`src/rtl/axi4_write_responder_if.sv`:
```
// AXI4 write-channel bundle (AW, W, B) between a write master
// and the write responder.
interface axi4_write_responder_if #(
    parameter int ADDR_WIDTH = 32,
    parameter int DATA_WIDTH = 32,
    parameter int ID_WIDTH   = 4
);
    localparam int STRB_WIDTH = DATA_WIDTH / 8;

    logic [ID_WIDTH-1:0]   AWID;
    logic [ADDR_WIDTH-1:0] AWADDR;
    logic [7:0]            AWLEN;
    logic [2:0]            AWSIZE;
    logic [1:0]            AWBURST;
    logic                  AWVALID;
    logic                  AWREADY;

    logic [DATA_WIDTH-1:0] WDATA;
    logic [STRB_WIDTH-1:0] WSTRB;
    logic                  WLAST;
    logic                  WVALID;
    logic                  WREADY;

    logic [ID_WIDTH-1:0]   BID;
    logic [1:0]            BRESP;
    logic                  BVALID;
    logic                  BREADY;

    modport master (
        output AWID, AWADDR, AWLEN, AWSIZE, AWBURST, AWVALID,
        input  AWREADY,
        output WDATA, WSTRB, WLAST, WVALID,
        input  WREADY,
        input  BID, BRESP, BVALID,
        output BREADY
    );

    modport slave (
        input  AWID, AWADDR, AWLEN, AWSIZE, AWBURST, AWVALID,
        output AWREADY,
        input  WDATA, WSTRB, WLAST, WVALID,
        output WREADY,
        output BID, BRESP, BVALID,
        input  BREADY
    );
endinterface

```
`src/rtl/axi4_write_responder.sv`:
```
// Single-outstanding AXI4 write slave: streams accepted beats onto a
// synchronous memory write port, then returns one B response.
module axi4_write_responder #(
    parameter int ADDR_WIDTH = 32,
    parameter int DATA_WIDTH = 32,
    parameter int ID_WIDTH   = 4,
    parameter int STRB_WIDTH = DATA_WIDTH / 8
) (
    input  logic                  CLK,
    input  logic                  RESETn,
    axi4_write_responder_if.slave axi,
    output logic                  MEM_WEN,
    output logic [ADDR_WIDTH-1:0] MEM_ADDR,
    output logic [DATA_WIDTH-1:0] MEM_WDATA,
    output logic [STRB_WIDTH-1:0] MEM_WSTRB
);
    localparam logic [2:0] MAX_SIZE = 3'($clog2(STRB_WIDTH));

    typedef enum logic [1:0] {
        RST  = 2'd0,
        IDLE = 2'd1,
        DATA = 2'd2,
        RESP = 2'd3
    } state_t;

    state_t state_q, state_d;

    logic [ID_WIDTH-1:0]   id_q;
    logic [ADDR_WIDTH-1:0] addr_q;
    logic [7:0]            len_q;
    logic [2:0]            size_q;
    logic [1:0]            burst_q;
    logic [7:0]            cnt_q;
    logic                  err_q;

    logic aw_hs, w_hs, b_hs;
    logic last_beat;
    logic len_ok, aw_err, wlast_err;

    logic [ADDR_WIDTH-1:0] step;
    logic [ADDR_WIDTH-1:0] incr;
    logic [ADDR_WIDTH-1:0] wrap_mask;
    logic [ADDR_WIDTH-1:0] addr_nx;

    assign axi.AWREADY = (state_q == IDLE);
    assign axi.WREADY  = (state_q == DATA);
    assign axi.BVALID  = (state_q == RESP);
    assign axi.BID     = id_q;
    assign axi.BRESP   = {err_q, 1'b0};

    assign aw_hs = axi.AWVALID & axi.AWREADY;
    assign w_hs  = axi.WVALID & axi.WREADY;
    assign b_hs  = axi.BVALID & axi.BREADY;

    assign last_beat = (cnt_q == len_q);

    assign len_ok = (axi.AWLEN == 8'd1) | (axi.AWLEN == 8'd3)
                  | (axi.AWLEN == 8'd7) | (axi.AWLEN == 8'd15);

    assign aw_err = (axi.AWSIZE > MAX_SIZE)
                  | (axi.AWBURST == 2'b11)
                  | ((axi.AWBURST == 2'b10) & ~len_ok);

    // WLAST is only checked; the beat counter alone ends the burst.
    assign wlast_err = axi.WLAST ^ last_beat;

    assign MEM_WEN   = w_hs & ~err_q;
    assign MEM_ADDR  = addr_q;
    assign MEM_WDATA = axi.WDATA;
    assign MEM_WSTRB = axi.WSTRB;

    always_comb begin
        step      = ADDR_WIDTH'(1) << size_q;
        incr      = addr_q + step;
        wrap_mask = ((ADDR_WIDTH'(len_q) + ADDR_WIDTH'(1)) << size_q)
                  - ADDR_WIDTH'(1);
        addr_nx   = incr;
        unique case (burst_q)
            2'b00:   addr_nx = addr_q;
            2'b10:   addr_nx = (addr_q & ~wrap_mask) | (incr & wrap_mask);
            default: addr_nx = incr;
        endcase
    end

    always_ff @(posedge CLK or negedge RESETn) begin
        if (!RESETn) begin
            state_q <= RST;
        end else begin
            state_q <= state_d;
        end
    end

    always_comb begin
        state_d = state_q;
        unique case (state_q)
            RST:  state_d = IDLE;
            IDLE: if (aw_hs) state_d = DATA;
            DATA: if (w_hs && last_beat) state_d = RESP;
            RESP: if (b_hs) state_d = IDLE;
            default: state_d = RST;
        endcase
    end

    always_ff @(posedge CLK or negedge RESETn) begin
        if (!RESETn) begin
            id_q    <= '0;
            addr_q  <= '0;
            len_q   <= '0;
            size_q  <= '0;
            burst_q <= '0;
            cnt_q   <= '0;
            err_q   <= 1'b0;
        end else if (aw_hs) begin
            id_q    <= axi.AWID;
            addr_q  <= axi.AWADDR;
            len_q   <= axi.AWLEN;
            size_q  <= axi.AWSIZE;
            burst_q <= axi.AWBURST;
            cnt_q   <= '0;
            err_q   <= aw_err;
        end else if (w_hs) begin
            cnt_q  <= cnt_q + 8'd1;
            addr_q <= addr_nx;
            if (wlast_err) err_q <= 1'b1;
        end
    end
endmodule

```
`src/flat_wrapper.sv`:
```
// flat-port wrapper written by rule: the top's interface ports become plain ports
module axi4_write_responder_flat 
#(
    parameter int ADDR_WIDTH = 32,
    parameter int DATA_WIDTH = 32,
    parameter int ID_WIDTH   = 4,
    parameter int STRB_WIDTH = DATA_WIDTH / 8
)
  (CLK, RESETn, MEM_WEN, MEM_ADDR, MEM_WDATA, MEM_WSTRB, axi_AWID, axi_AWADDR, axi_AWLEN, axi_AWSIZE, axi_AWBURST, axi_AWVALID, axi_AWREADY, axi_WDATA, axi_WSTRB, axi_WLAST, axi_WVALID, axi_WREADY, axi_BID, axi_BRESP, axi_BVALID, axi_BREADY);
  axi4_write_responder_if #(.ADDR_WIDTH(ADDR_WIDTH), .DATA_WIDTH(DATA_WIDTH), .ID_WIDTH(ID_WIDTH)) axi_i ();
  input  logic CLK;
  input  logic RESETn;
  output logic MEM_WEN;
  output logic [ADDR_WIDTH-1:0] MEM_ADDR;
  output logic [DATA_WIDTH-1:0] MEM_WDATA;
  output logic [STRB_WIDTH-1:0] MEM_WSTRB;
  input wire logic [$bits(axi_i.AWID)-1:0] axi_AWID;
  input wire logic [$bits(axi_i.AWADDR)-1:0] axi_AWADDR;
  input wire logic [$bits(axi_i.AWLEN)-1:0] axi_AWLEN;
  input wire logic [$bits(axi_i.AWSIZE)-1:0] axi_AWSIZE;
  input wire logic [$bits(axi_i.AWBURST)-1:0] axi_AWBURST;
  input wire logic [$bits(axi_i.AWVALID)-1:0] axi_AWVALID;
  output wire logic [$bits(axi_i.AWREADY)-1:0] axi_AWREADY;
  input wire logic [$bits(axi_i.WDATA)-1:0] axi_WDATA;
  input wire logic [$bits(axi_i.WSTRB)-1:0] axi_WSTRB;
  input wire logic [$bits(axi_i.WLAST)-1:0] axi_WLAST;
  input wire logic [$bits(axi_i.WVALID)-1:0] axi_WVALID;
  output wire logic [$bits(axi_i.WREADY)-1:0] axi_WREADY;
  output wire logic [$bits(axi_i.BID)-1:0] axi_BID;
  output wire logic [$bits(axi_i.BRESP)-1:0] axi_BRESP;
  output wire logic [$bits(axi_i.BVALID)-1:0] axi_BVALID;
  input wire logic [$bits(axi_i.BREADY)-1:0] axi_BREADY;
  assign axi_i.AWID = axi_AWID;
  assign axi_i.AWADDR = axi_AWADDR;
  assign axi_i.AWLEN = axi_AWLEN;
  assign axi_i.AWSIZE = axi_AWSIZE;
  assign axi_i.AWBURST = axi_AWBURST;
  assign axi_i.AWVALID = axi_AWVALID;
  assign axi_AWREADY = axi_i.AWREADY;
  assign axi_i.WDATA = axi_WDATA;
  assign axi_i.WSTRB = axi_WSTRB;
  assign axi_i.WLAST = axi_WLAST;
  assign axi_i.WVALID = axi_WVALID;
  assign axi_WREADY = axi_i.WREADY;
  assign axi_BID = axi_i.BID;
  assign axi_BRESP = axi_i.BRESP;
  assign axi_BVALID = axi_i.BVALID;
  assign axi_i.BREADY = axi_BREADY;
  axi4_write_responder #(.ADDR_WIDTH(ADDR_WIDTH), .DATA_WIDTH(DATA_WIDTH), .ID_WIDTH(ID_WIDTH), .STRB_WIDTH(STRB_WIDTH)) u_core (.CLK(CLK), .RESETn(RESETn), .axi(axi_i), .MEM_WEN(MEM_WEN), .MEM_ADDR(MEM_ADDR), .MEM_WDATA(MEM_WDATA), .MEM_WSTRB(MEM_WSTRB));
endmodule
```
`config.mk`:
```
export PLATFORM = ihp-sg13g2
export DESIGN_NAME = axi4_write_responder_flat
export DESIGN_NICKNAME = d
export VERILOG_FILES = /design/src/rtl/axi4_write_responder_if.sv /design/src/rtl/axi4_write_responder.sv /design/src/flat_wrapper.sv
export SDC_FILE = /design/constraint.sdc
export NUM_CORES = 1
export LEC_CHECK = 0
export ABC_AREA = 1
export BUFFER_PORTS_ARGS = -buffer_cell sg13g2_buf_2
export CAP_MARGIN = 20
export CORE_MARGIN = 20
export CORE_UTILIZATION = 25
export DETAILED_ROUTE_END_ITERATION = 16
export GPL_TIMING_DRIVEN = 0
export PLACE_DENSITY = 0.45
export SLEW_MARGIN = 20
export SYNTH_ARGS = -nofsm -noshare
export SYNTH_HDL_FRONTEND = slang
export SYNTH_SLANG_ARGS = --single-unit
```
`constraint.sdc`:
```
create_clock -name CLK -period 2.06 [get_ports CLK]
set_input_delay 0.206 -clock CLK [delete_from_list [all_inputs] [get_ports CLK]]
set_output_delay 0.206 -clock CLK [all_outputs]
set_load 0.05 [all_outputs]
```
==> flow_metrics.tcl, run 1 <==
set metrics [dict create \
    cp-end-kind "flip-flop" \
    power.internal_w 0.00499 \
    fin_ws_ps -203 \
    clockBufferDepth 2 \
    seqPwrFrac_pct 30.9 \
    relSlewSlack_pct 85.8 \
    switching_share_pct 40.0 \
    yosysWarnings 1 \
    tightest_slew_ps 355 \
    power_density_nw_per_um2 731 \
    final_cell_area_um2 11400 \
    ctsRootBufferMaster "buf_8" \
    routabilityCongestion 0.566 \
    grt_pass1_wl_um 39500 \
    syn_avg_cell_area_um2 12.5 \
    yosysSeqAreaShare_pct 34.9 \
    setup_viol 22 \
    start_kind "flip-flop" \
    max_freq_mhz 442 \
    pwr-share-comb_pct 49.4 \
    post-route-min-period_ps 2260 \
    pin_count 169 \
    grt_max_degree 17 \
    core_area_um2 32600 \
    clock_skew_ps 7.58 \
    ir_drop_mv 11.9 \
    ys.flop_type "dfrbpq_1" \
    cts_sinks 60 \
    dieHeight_um 224 \
    wl_metal3_um 11800 \
    reg2reg_slack_ps -200 \
    antenna_found_initial 0 \
    synthesis.nets 764 \
    tns_ps -2610 \
    rsz0062_at_grt "true" \
    detail-route-antenna-nets 0 \
    initial_utilization_pct 25.9 \
    yosys-top-cells-count "nand2_1, inv_1, nand3_1, dfrbpq_1, buf_1" \
    power_frac_clock_pct 19.6 \
    syn_area_um2 8430 \
    path_class "reg -> reg" \
    rr_worst_depth 24 \
    drv_cap 0 \
    holdPathEnd "u_core.burst_q[1]" \
    power_w 0.00832 \
    wl_metal2_um 13800 \
    drv_slew 0 \
    clk_latency_ps 300 \
    routed.top_layer "Metal5" \
    diodes 0 \
    areaGrowthSynthToFinish_pct 35.1 \
    synth_most_common_cell "nand2_1" \
    firstDrtPassIters 4 \
    wirelength_um 26200 \
    wl_per_cell_um 28.1 \
    ys_types 36 \
    synthTopCellsByArea "dfrbpq_1, nand2_1, nand3_1" \
    stdcell_count 932 \
    run_status "complete, but fails checks" \
    row_count 47 \
    finalCritPeriodShare_pct 110 \
    drc 0 \
    cp.arrival_ps 2430 \
    hold_class "in -> reg" \
    grt_pass1_vias 5527 \
    hold_ws_ps 80.6 \
    numCtsBuffers 17 \
    vias 5167 \
    violations "fanout limit, setup timing" \
    synth_top_area_share_pct 34.9 \
    grt-ovfl-total 0 \
    leakage_nw 1370 \
    hold_viol_final 0 \
    drt_iter0_markers 219 \
    grt_util_all_layers_pct 7.08 \
    critical_path_peak_fanout 3 \
    clk_pin_slew_ps 30 \
    r2r_end "u_core.MEM_ADDR[24]" \
    dp.final_hpwl_um 21100 \
    r2r-start "u_core.size_q[0]" \
    via_per_inst 5.54 \
    drv_fanout 1 \
    post_dp_cell_area_um2 9870 \
    htree_levels 4 \
    dp_cells 839 \
    switching_power_w 0.00333 \
    synth_area_leader_cell "dfrbpq_1" \
    dr_wl_metal4_um 617 \
    die_area_um2 50000 \
    die_w_um 224 \
    holdPathStages 3 \
    syn_inst 673 \
    nWellTaps 0 \
    ctsHoldBuffers 0 \
    drive_gt1_share_pct 26.2 \
    finalNetCount 1021 \
    port_buffers 131 \
    cts_tree "built" \
    required_ps 2230 \
    min_from "axi_AWBURST[1]" \
    synth_seq_cells 60 \
]
[critical path, stage by stage, from the launching register on]
cell and delay [ps]:
dfrbpq_2 220, inv_8 40, buf_16 70, buf_16 70, nor3_2 120, xnor2_1 140, nand2_2 70, nand2_2 50
nand2_2 60, nand2_2 50, nand2_2 60, nand2_2 40, nand3_1 110, nand2_2 50, nand2_2 80, nand2_2 50
buf_2 80, nand3_1 110, nor2_2 100, nand2_2 80, nor3_2 130, nand3_1 120, nor2_1 100, nor3_2 50
o21ai_1 80
[placed cells by master (no fill, tap or decap)]
master    Yosys  final
and2_1        3      3
a21oi_1      37     34
nand2b_2      2      2
mux2_1        6      6
dfrbpq_1     60     58
nor2b_1       4      4
a221oi_1      4      4
inv_1        69     68
nand4_1       7      7
buf_2         2    148
tielo         1      1
dfrbpq_2      0      2
nor4_2        1      1
a21o_1       11     11
inv_2         1      5
and3_1        4      4
or4_1         1      1
a21oi_2       0      3
buf_8         1      8
inv_8         1      1
nor2_1       43     37
buf_1        59    143
buf_16        2     18
nand2b_1     19     19
nor3_1       18     17
buf_4         2      4
or2_1         3      3
nand3_1      63     63
inv_4         0      1
nand2_1     111    106
a22oi_1      12     12
nor3_2        6      7
nor2b_2       1      1
nor2_2        8     14
o21ai_1      56     56
nand2_2      24     29
xnor2_1      21     21
xor2_1        9      9
nor4_1        1      1
[logic make-up after synthesis]
kind of cell              count (synthesis)  synth area share, %
and+or+nand+nor                         319                 32.9
buffers and inverters                   137                 11.8
AOI/OAI and AO/OA                       120                 13.9
DFF                                      60                 34.9
xor gates and xnor gates                 30                 5.16
muxes                                     6                 1.29
other                                     1               0.0861
[final cells by class]
type                            instances  area, um^2
Inverter                               71         414
Buffer                                 65         544
Fill cell                            2252       21200
Timing Repair Buffer                  239        2150
Tie cell                                1        7.26
Sequential cell                        60        2940
Clock buffer                           17         749
Multi-Input combinational cell        475        4560
Clock inverter                          4        21.8
[flip-flops by register name, summed over array words and instances, names as in the netlist]
signal and count:
u_core.err_q 1, u_core.axi.BID 4, u_core.len_q 8, u_core.state_q 2, u_core.burst_q 2, u_core.size_q 3
u_core.cnt_q 8, u_core.MEM_ADDR 32
[repair_timing]
action                                  in CTS  in global routing
endpoints found under the setup margin      23                 34
gates resized for setup                     17                 35
pin swaps                                   17                 28
setup buffers                               86                 14
[power groups by stage]
stage	Sequential [W]	Clock [W]	Combinational (W)
3_5_place_dp	0.00258	0	0.00377
4_1_cts	0.00257	0.00167	0.00406
6_report	0.00257	0.00163	0.00411
2_1_floorplan	0.00300	0	0.00223
3_3_place_gp	0.00258	0	0.00369
5_1_grt	0.00262	0.00172	0.00456
[how the worst max path moves through the flow]
stage,start,end,cells past startpoint
finish,u_core.size_q[0],u_core.MEM_ADDR[24],24
global route,u_core.size_q[0],u_core.MEM_ADDR[24],24
CTS,u_core.size_q[0],u_core.MEM_ADDR[29],25
detailed placement,u_core.size_q[0],u_core.MEM_ADDR[31],25
global placement,u_core.size_q[0],u_core.MEM_ADDR[31],24
floorplan,u_core.size_q[0],u_core.MEM_ADDR[31],24
[per-layer routing]
metal	GRT usage (%)	vias to the layer above
Metal2	17.1	2351
Metal4	0.409	4
Metal3	11.4	82
Metal1	-	2730
Metal5	0	-
[per-stage QoR]
| stage | setup WS [ps] | util (%) |
|---|---|---|
| after global placement | -363 | 29.5 |
| after global routing | -406 | 35.0 |
| after CTS | -240 | 34.9 |
| final | -203 | 35.0 |
| after floorplan | 49.3 | - |
| after detailed placement | -578 | 30.3 |
Power figures use the tool's default switching activity.
==> run 2: changes to the inputs <==
--- a/config.mk
+++ b/config.mk
@@ -8,11 +8,13 @@
 export ABC_AREA = 1
 export BUFFER_PORTS_ARGS = -buffer_cell sg13g2_buf_2
 export CAP_MARGIN = 20
-export CORE_MARGIN = 20
+export CELL_PAD_IN_SITES_DETAIL_PLACEMENT = 1
+export CELL_PAD_IN_SITES_GLOBAL_PLACEMENT = 1
+export CORE_MARGIN = 22
 export CORE_UTILIZATION = 25
 export DETAILED_ROUTE_END_ITERATION = 16
 export GPL_TIMING_DRIVEN = 0
-export PLACE_DENSITY = 0.45
+export PLACE_DENSITY = 0.57
 export SLEW_MARGIN = 20
 export SYNTH_ARGS = -nofsm -noshare
 export SYNTH_HDL_FRONTEND = slang
==> run 2 against run 1 <==
  * The flow still finishes with violations (fanout limit, setup timing)
  * First-iteration DRC count fell by 31%
  * Sequential share of layout area decreased by 1.0 points
  * Maximum frequency down 1.7%
  * Register-to-register slack got worse by 40 ps
  * Routed wire length is 12% higher
  * Hold slack better by 11 ps
  * Setup slack got worse by 39 ps
  * Clock power about the same
  * Clock-buffer cell count is the same
  * Die area is 3.6% higher
  * Global-route usage increased by 0.57 points
==> flow_metrics.tcl, run 2 (synthesis gave the netlist of run 1 again) <==
set metrics [dict create \
    seqPwrFrac_pct 29.7 \
    via_per_inst 5.47 \
    grt_pass1_wl_um 43700 \
    violations "fanout limit, setup timing" \
    finalCritPeriodShare_pct 112 \
    nWellTaps 0 \
    power_frac_clock_pct 18.8 \
    post-route-min-period_ps 2300 \
    relSlewSlack_pct 87.8 \
    areaGrowthSynthToFinish_pct 40.8 \
    critical_path_peak_fanout 3 \
    clk_latency_ps 300 \
    tightest_slew_ps 306 \
    dp.final_hpwl_um 22500 \
    rsz0062_at_grt "true" \
    run_status "complete, but fails checks" \
    hold_viol_final 0 \
    switching_share_pct 40.9 \
    finalNetCount 1082 \
    routabilityCongestion 0.549 \
    required_ps 2240 \
    cpPeakStageDelay_ps 220 \
    multiInputGateArea_um2 4630 \
    pwr-share-comb_pct 51.4 \
    drive_gt1_share_pct 27.2 \
    pin_count 169 \
    hold_ws_ps 91.6 \
    power_w 0.00872 \
    grt-ovfl-total 0 \
    detail-route-antenna-nets 0 \
    layout_common_cells "buf_1, buf_2, nand2_1" \
    fillers 2576 \
    grt_util_all_layers_pct 7.66 \
    die_w_um 228 \
    dieHeight_um 228 \
    ctsHoldBuffers 0 \
    port_buffers 131 \
    wirelength_um 29300 \
    setup_viol 23 \
    max_freq_mhz 434 \
    start_kind "flip-flop" \
    layout.area.seq_um2 2950 \
    clk_pin_slew_ps 30 \
    critPathBufInv 16 \
    grt_max_degree 17 \
    cp_top_family "buffers and inverters" \
    drv_cap 0 \
    antenna_found_initial 0 \
    leakage_nw 1310 \
    tns_ps -2900 \
    diodes 0 \
    cp-end-kind "flip-flop" \
    die_area_um2 51800 \
    core_area_um2 33300 \
    drv_fanout 1 \
    drc 0 \
    wl_per_cell_um 29.5 \
    cts_tree "built" \
    row_count 48 \
    vias 5433 \
    numCtsBuffers 17 \
    cts_sinks 60 \
    hold_class "in -> reg" \
    switching_power_w 0.00357 \
    ir_drop_mv 20.8 \
    drt_iter0_markers 151 \
    power_density_nw_per_um2 735 \
    largest_reg_flops 32 \
    htree_levels 4 \
    crit_slowest_cell "dfrbpq_2" \
    firstDrtPassIters 4 \
    ctsRootBufferMaster "buf_8" \
    power.internal_w 0.00515 \
    initial_utilization_pct 25.3 \
    crit_path_frequent_cell "buf_1" \
    clockBufferDepth 2 \
    final_common_cell "buf_1" \
    dp_cells 839 \
    stdcell_count 993 \
    cp.arrival_ps 2480 \
    grt_pass1_vias 5896 \
    clock_skew_ps 4.34 \
    drv_slew 0 \
    path_class "reg -> reg" \
    fin_ws_ps -242 \
]
[run 2: cell count changes in the layout (fill, tap and decap cells not counted), sizes merged]
cell | before | now
buf | 321 | 382
[run 2: power by group through the flow]
| stage | sequential [W] | combinational (W) | clock [W] |
|---|---|---|---|
| 2_1_floorplan | 0.00300 | 0.00223 | 0 |
| 3_3_place_gp | 0.00258 | 0.00370 | 0 |
| 3_5_place_dp | 0.00259 | 0.00382 | 0 |
| 4_1_cts | 0.00259 | 0.00435 | 0.00168 |
| 5_1_grt | 0.00265 | 0.00497 | 0.00173 |
| 6_report | 0.00259 | 0.00449 | 0.00164 |
[run 2: tightest hold or removal path, delay by kind of cell]
kind	cells	cell delay (ps)
compound gates	1	40
buf+inv	1	60
simple gates	1	40
[run 2: worst paths after layout]
path / start / end / slack [ps] / depth (start not counted)
min reg2reg: u_core.err_q / u_core.err_q / 310 / 2
max reg2reg: u_core.size_q[0] / u_core.MEM_ADDR[3] / -240 / 26
max in group asynchronous: RESETn / u_core.cnt_q[3] / 920 / 5
min: axi_AWLEN[3] / u_core.len_q[3] / 90 / 3
min in group asynchronous: RESETn / u_core.MEM_ADDR[7] / 230 / 2
max: u_core.size_q[0] / u_core.MEM_ADDR[3] / -240 / 26
[run 2: per-layer routing]
layer	up-vias	wire (um)	track usage, %
Metal1	2868	-	-
Metal2	2502	15900	18.9
Metal3	63	13000	12.2
Metal4	0	435	0.376
Metal5	-	0	0
[run 2: area by class of cell]
class / instances / share of cell area, %
Clock inverter: 4 / 0.183
Tie cell: 1 / 0.0611
Inverter: 71 / 3.50
Timing Repair Buffer: 301 / 21.7
Clock buffer: 17 / 6.31
Buffer: 64 / 4.40
Sequential cell: 60 / 24.8
Multi-Input combinational cell: 475 / 39.0
[run 2: metrics by stage]
stage | cell area (um^2) | utilization (%) | setup WS, ps
2_1_floorplan | 8430 | - | 49.3
3_3_place_gp | 9620 | 28.9 | -452
3_5_place_dp | 9870 | 29.7 | -640
4_1_cts | 11800 | 35.4 | -218
5_1_grt | 11900 | 35.7 | -448
6_report | 11900 | 35.7 | -242
[run 2: repair_timing]
action | CTS | global route
pin swaps | 30 | 42
gates resized for setup | 36 | 41
setup endpoints to repair | 23 | 34
setup buffers | 146 | 44
==> run 3: changes to the inputs <==
--- a/config.mk
+++ b/config.mk
@@ -14,7 +14,7 @@
 export CORE_UTILIZATION = 25
 export DETAILED_ROUTE_END_ITERATION = 16
 export GPL_TIMING_DRIVEN = 0
-export PLACE_DENSITY = 0.57
+export PLACE_DENSITY = 0.65
 export SLEW_MARGIN = 20
 export SYNTH_ARGS = -nofsm -noshare
 export SYNTH_HDL_FRONTEND = slang
==> run 3 against run 2 <==
  * The run still ends with fanout limit, setup timing unresolved
  * Critical path depth decreased by 4
  * Maximum frequency fell by 2.0%
  * Hold slack lost 7.0 ps
  * Sequential power barely moved
  * Sequential share of layout area is 0.77 points higher
  * Non-clock buffer count down 48
  * Clock skew rose by 4.8 ps
  * Clock-buffer cell count is the same
  * Combinational power shrank 6.7%
  * Die area unchanged
  * Clock power is essentially flat
  * Cell area fell by 3.0%
  * Critical path type unchanged
  * Largest cell class unchanged
==> flow_metrics.tcl, run 3 (synthesis gave the netlist of run 1 again) <==
set metrics [dict create \
    run_status "complete, but fails checks" \
    violations "fanout limit, setup timing" \
    postLayoutCoreUtil_pct 34.6 \
    drive_gt1_share_pct 28.0 \
    power.internal_w 0.00496 \
    drt_iter0_markers 179 \
    clk_latency_ps 300 \
    cp-end-kind "flip-flop" \
    layout_common_cells "buf_1, buf_2, nand2_1" \
    setup_viol 23 \
    hold_viol_final 0 \
    cts_sinks 60 \
    seqPwrFrac_pct 30.7 \
    fillers 2586 \
    required_ps 2230 \
    fin_ws_ps -289 \
    post_dp_cell_area_um2 9870 \
    r2r_end "u_core.MEM_ADDR[27]" \
    core_area_um2 33300 \
    reg2reg_slack_ps -290 \
    multiInputGateArea_um2 4630 \
    post-route-min-period_ps 2350 \
    cp.arrival_ps 2520 \
    die_area_um2 51800 \
    nWellTaps 0 \
    switching_power_w 0.00344 \
    path_class "reg -> reg" \
    drv_fanout 1 \
    clk_pin_slew_ps 30 \
    power_density_nw_per_um2 730 \
    row_count 48 \
    grt-ovfl-total 0 \
    areaGrowthSynthToFinish_pct 36.5 \
    cts_tree "built" \
    wl_per_cell_um 29.8 \
    port_buffers 131 \
    largest_reg_flops 32 \
    initial_utilization_pct 25.3 \
    rr_worst_depth 22 \
    relSlewSlack_pct 86.1 \
    pwr-share-comb_pct 49.8 \
    wl_metal3_um 12500 \
    max_freq_mhz 426 \
    pin_count 169 \
    finalNetCount 1034 \
    r2r-start "u_core.size_q[2]" \
    rsz0062_at_grt "true" \
    diodes 0 \
    grt_pass1_vias 5584 \
    drc 0 \
    tightest_slew_ps 348 \
    vias 5225 \
    via_per_inst 5.53 \
    final_common_cell "buf_1" \
    wl_metal2_um 14800 \
    clock_skew_ps 9.19 \
    final_cell_area_um2 11500 \
    dieHeight_um 228 \
    numCtsBuffers 17 \
    critical_path_peak_fanout 8 \
    clockBufferDepth 2 \
    finalCritPeriodShare_pct 114 \
    leakage_nw 1320 \
    ctsHoldBuffers 0 \
    wirelength_um 28200 \
    hold_class "in -> reg" \
    htree_levels 4 \
    dp.final_hpwl_um 22100 \
    grt_util_all_layers_pct 7.24 \
    antenna_found_initial 0 \
    holdPathStages 3 \
    switching_share_pct 40.9 \
    drv_cap 0 \
    dr_wl_metal4_um 861 \
    power_frac_clock_pct 19.5 \
    die_w_um 228 \
    detail-route-antenna-nets 0 \
    drv_slew 0 \
    holdPathEnd "u_core.len_q[4]" \
    min_from "axi_AWLEN[4]" \
    ctsRootBufferMaster "buf_8" \
    grt_pass1_wl_um 41000 \
    grt_max_degree 17 \
    ir_drop_mv 20.1 \
    start_kind "flip-flop" \
    routabilityCongestion 0.557 \
    layout.area.seq_um2 2950 \
    firstDrtPassIters 4 \
]
run 3: cell count changes in the layout (fill, tap and decap cells not counted), sizes merged:
cell	before	now
buf	382	334
run 3: final cells by class:
| cell class | count | share of cell area (%) |
|---|---|---|
| tie | 1 | 0.0631 |
| buffer | 65 | 4.74 |
| sequential | 60 | 25.6 |
| clock inverter | 4 | 0.189 |
| multi-input combinational | 475 | 40.2 |
| timing repair buffer | 252 | 19.0 |
| inverter | 71 | 3.63 |
| clock buffer | 17 | 6.51 |
run 3: what timing repair did:
| action | CTS | global route |
|---|---|---|
| endpoints found under the setup margin | 22 | 36 |
| pin swaps | 19 | 41 |
| hold endpoints to repair | 0 | 0 |
| resized for setup | 28 | 43 |
| setup buffers | 80 | 33 |
run 3: worst max path at each step:
stage                startpoint             endpoint
3_3_place_gp   u_core.size_q[2]  u_core.MEM_ADDR[31]
6_report       u_core.size_q[2]  u_core.MEM_ADDR[27]
4_1_cts        u_core.size_q[0]  u_core.MEM_ADDR[31]
3_5_place_dp   u_core.size_q[0]  u_core.MEM_ADDR[31]
5_1_grt        u_core.size_q[1]  u_core.MEM_ADDR[24]
2_1_floorplan  u_core.size_q[0]  u_core.MEM_ADDR[31]
run 3: per-layer routing:
layer	global-route usage [%]	part of all wire (%)	vias to the layer above
Metal1	-	-	2768
Metal2	17.5	52	2376
Metal3	11.7	45	81
Metal4	0.427	3.1	0
Metal5	0	0	-
run 3: power by group through the flow:
stage / sequential, W / clock [W] / combinational (W)
finish: 0.00258 / 0.00164 / 0.00419
global route: 0.00263 / 0.00173 / 0.00460
CTS: 0.00257 / 0.00168 / 0.00400
detailed placement: 0.00257 / 0 / 0.00382
global placement: 0.00257 / 0 / 0.00368
floorplan: 0.00300 / 0 / 0.00223
run 3: worst max-delay path: stages (launching register included):
cell	delay (ps)
dfrbpq_1	210
buf_4	100
buf_2	130
nor3_2	160
xor2_1	180
nand2_2	90
nand2_2	50
nand2_2	60
nand2_2	40
nand3_1	120
nand2_2	50
nand2_2	70
nand2_2	60
nand4_1	100
buf_4	110
nor2_2	80
nand2_2	80
buf_2	100
nor2_2	60
nand3_1	90
xnor2_1	110
nor2_2	50
o21ai_1	100
run 3: stage by stage:
stage / setup TNS (ps) / std cells / setup WS, ps / total power, W / hold slack [ps]
after floorplan: 0 / 673 / 49.3 / 0.00522 / 280
after global placement: -4310 / 804 / -427 / 0.00624 / 302
after detailed placement: -7720 / 839 / -611 / 0.00639 / 305
after CTS: -2540 / 936 / -220 / 0.00825 / 56.3
after global routing: -7910 / 945 / -458 / 0.00896 / 57.1
final: -4200 / 945 / -289 / 0.00840 / 84.6
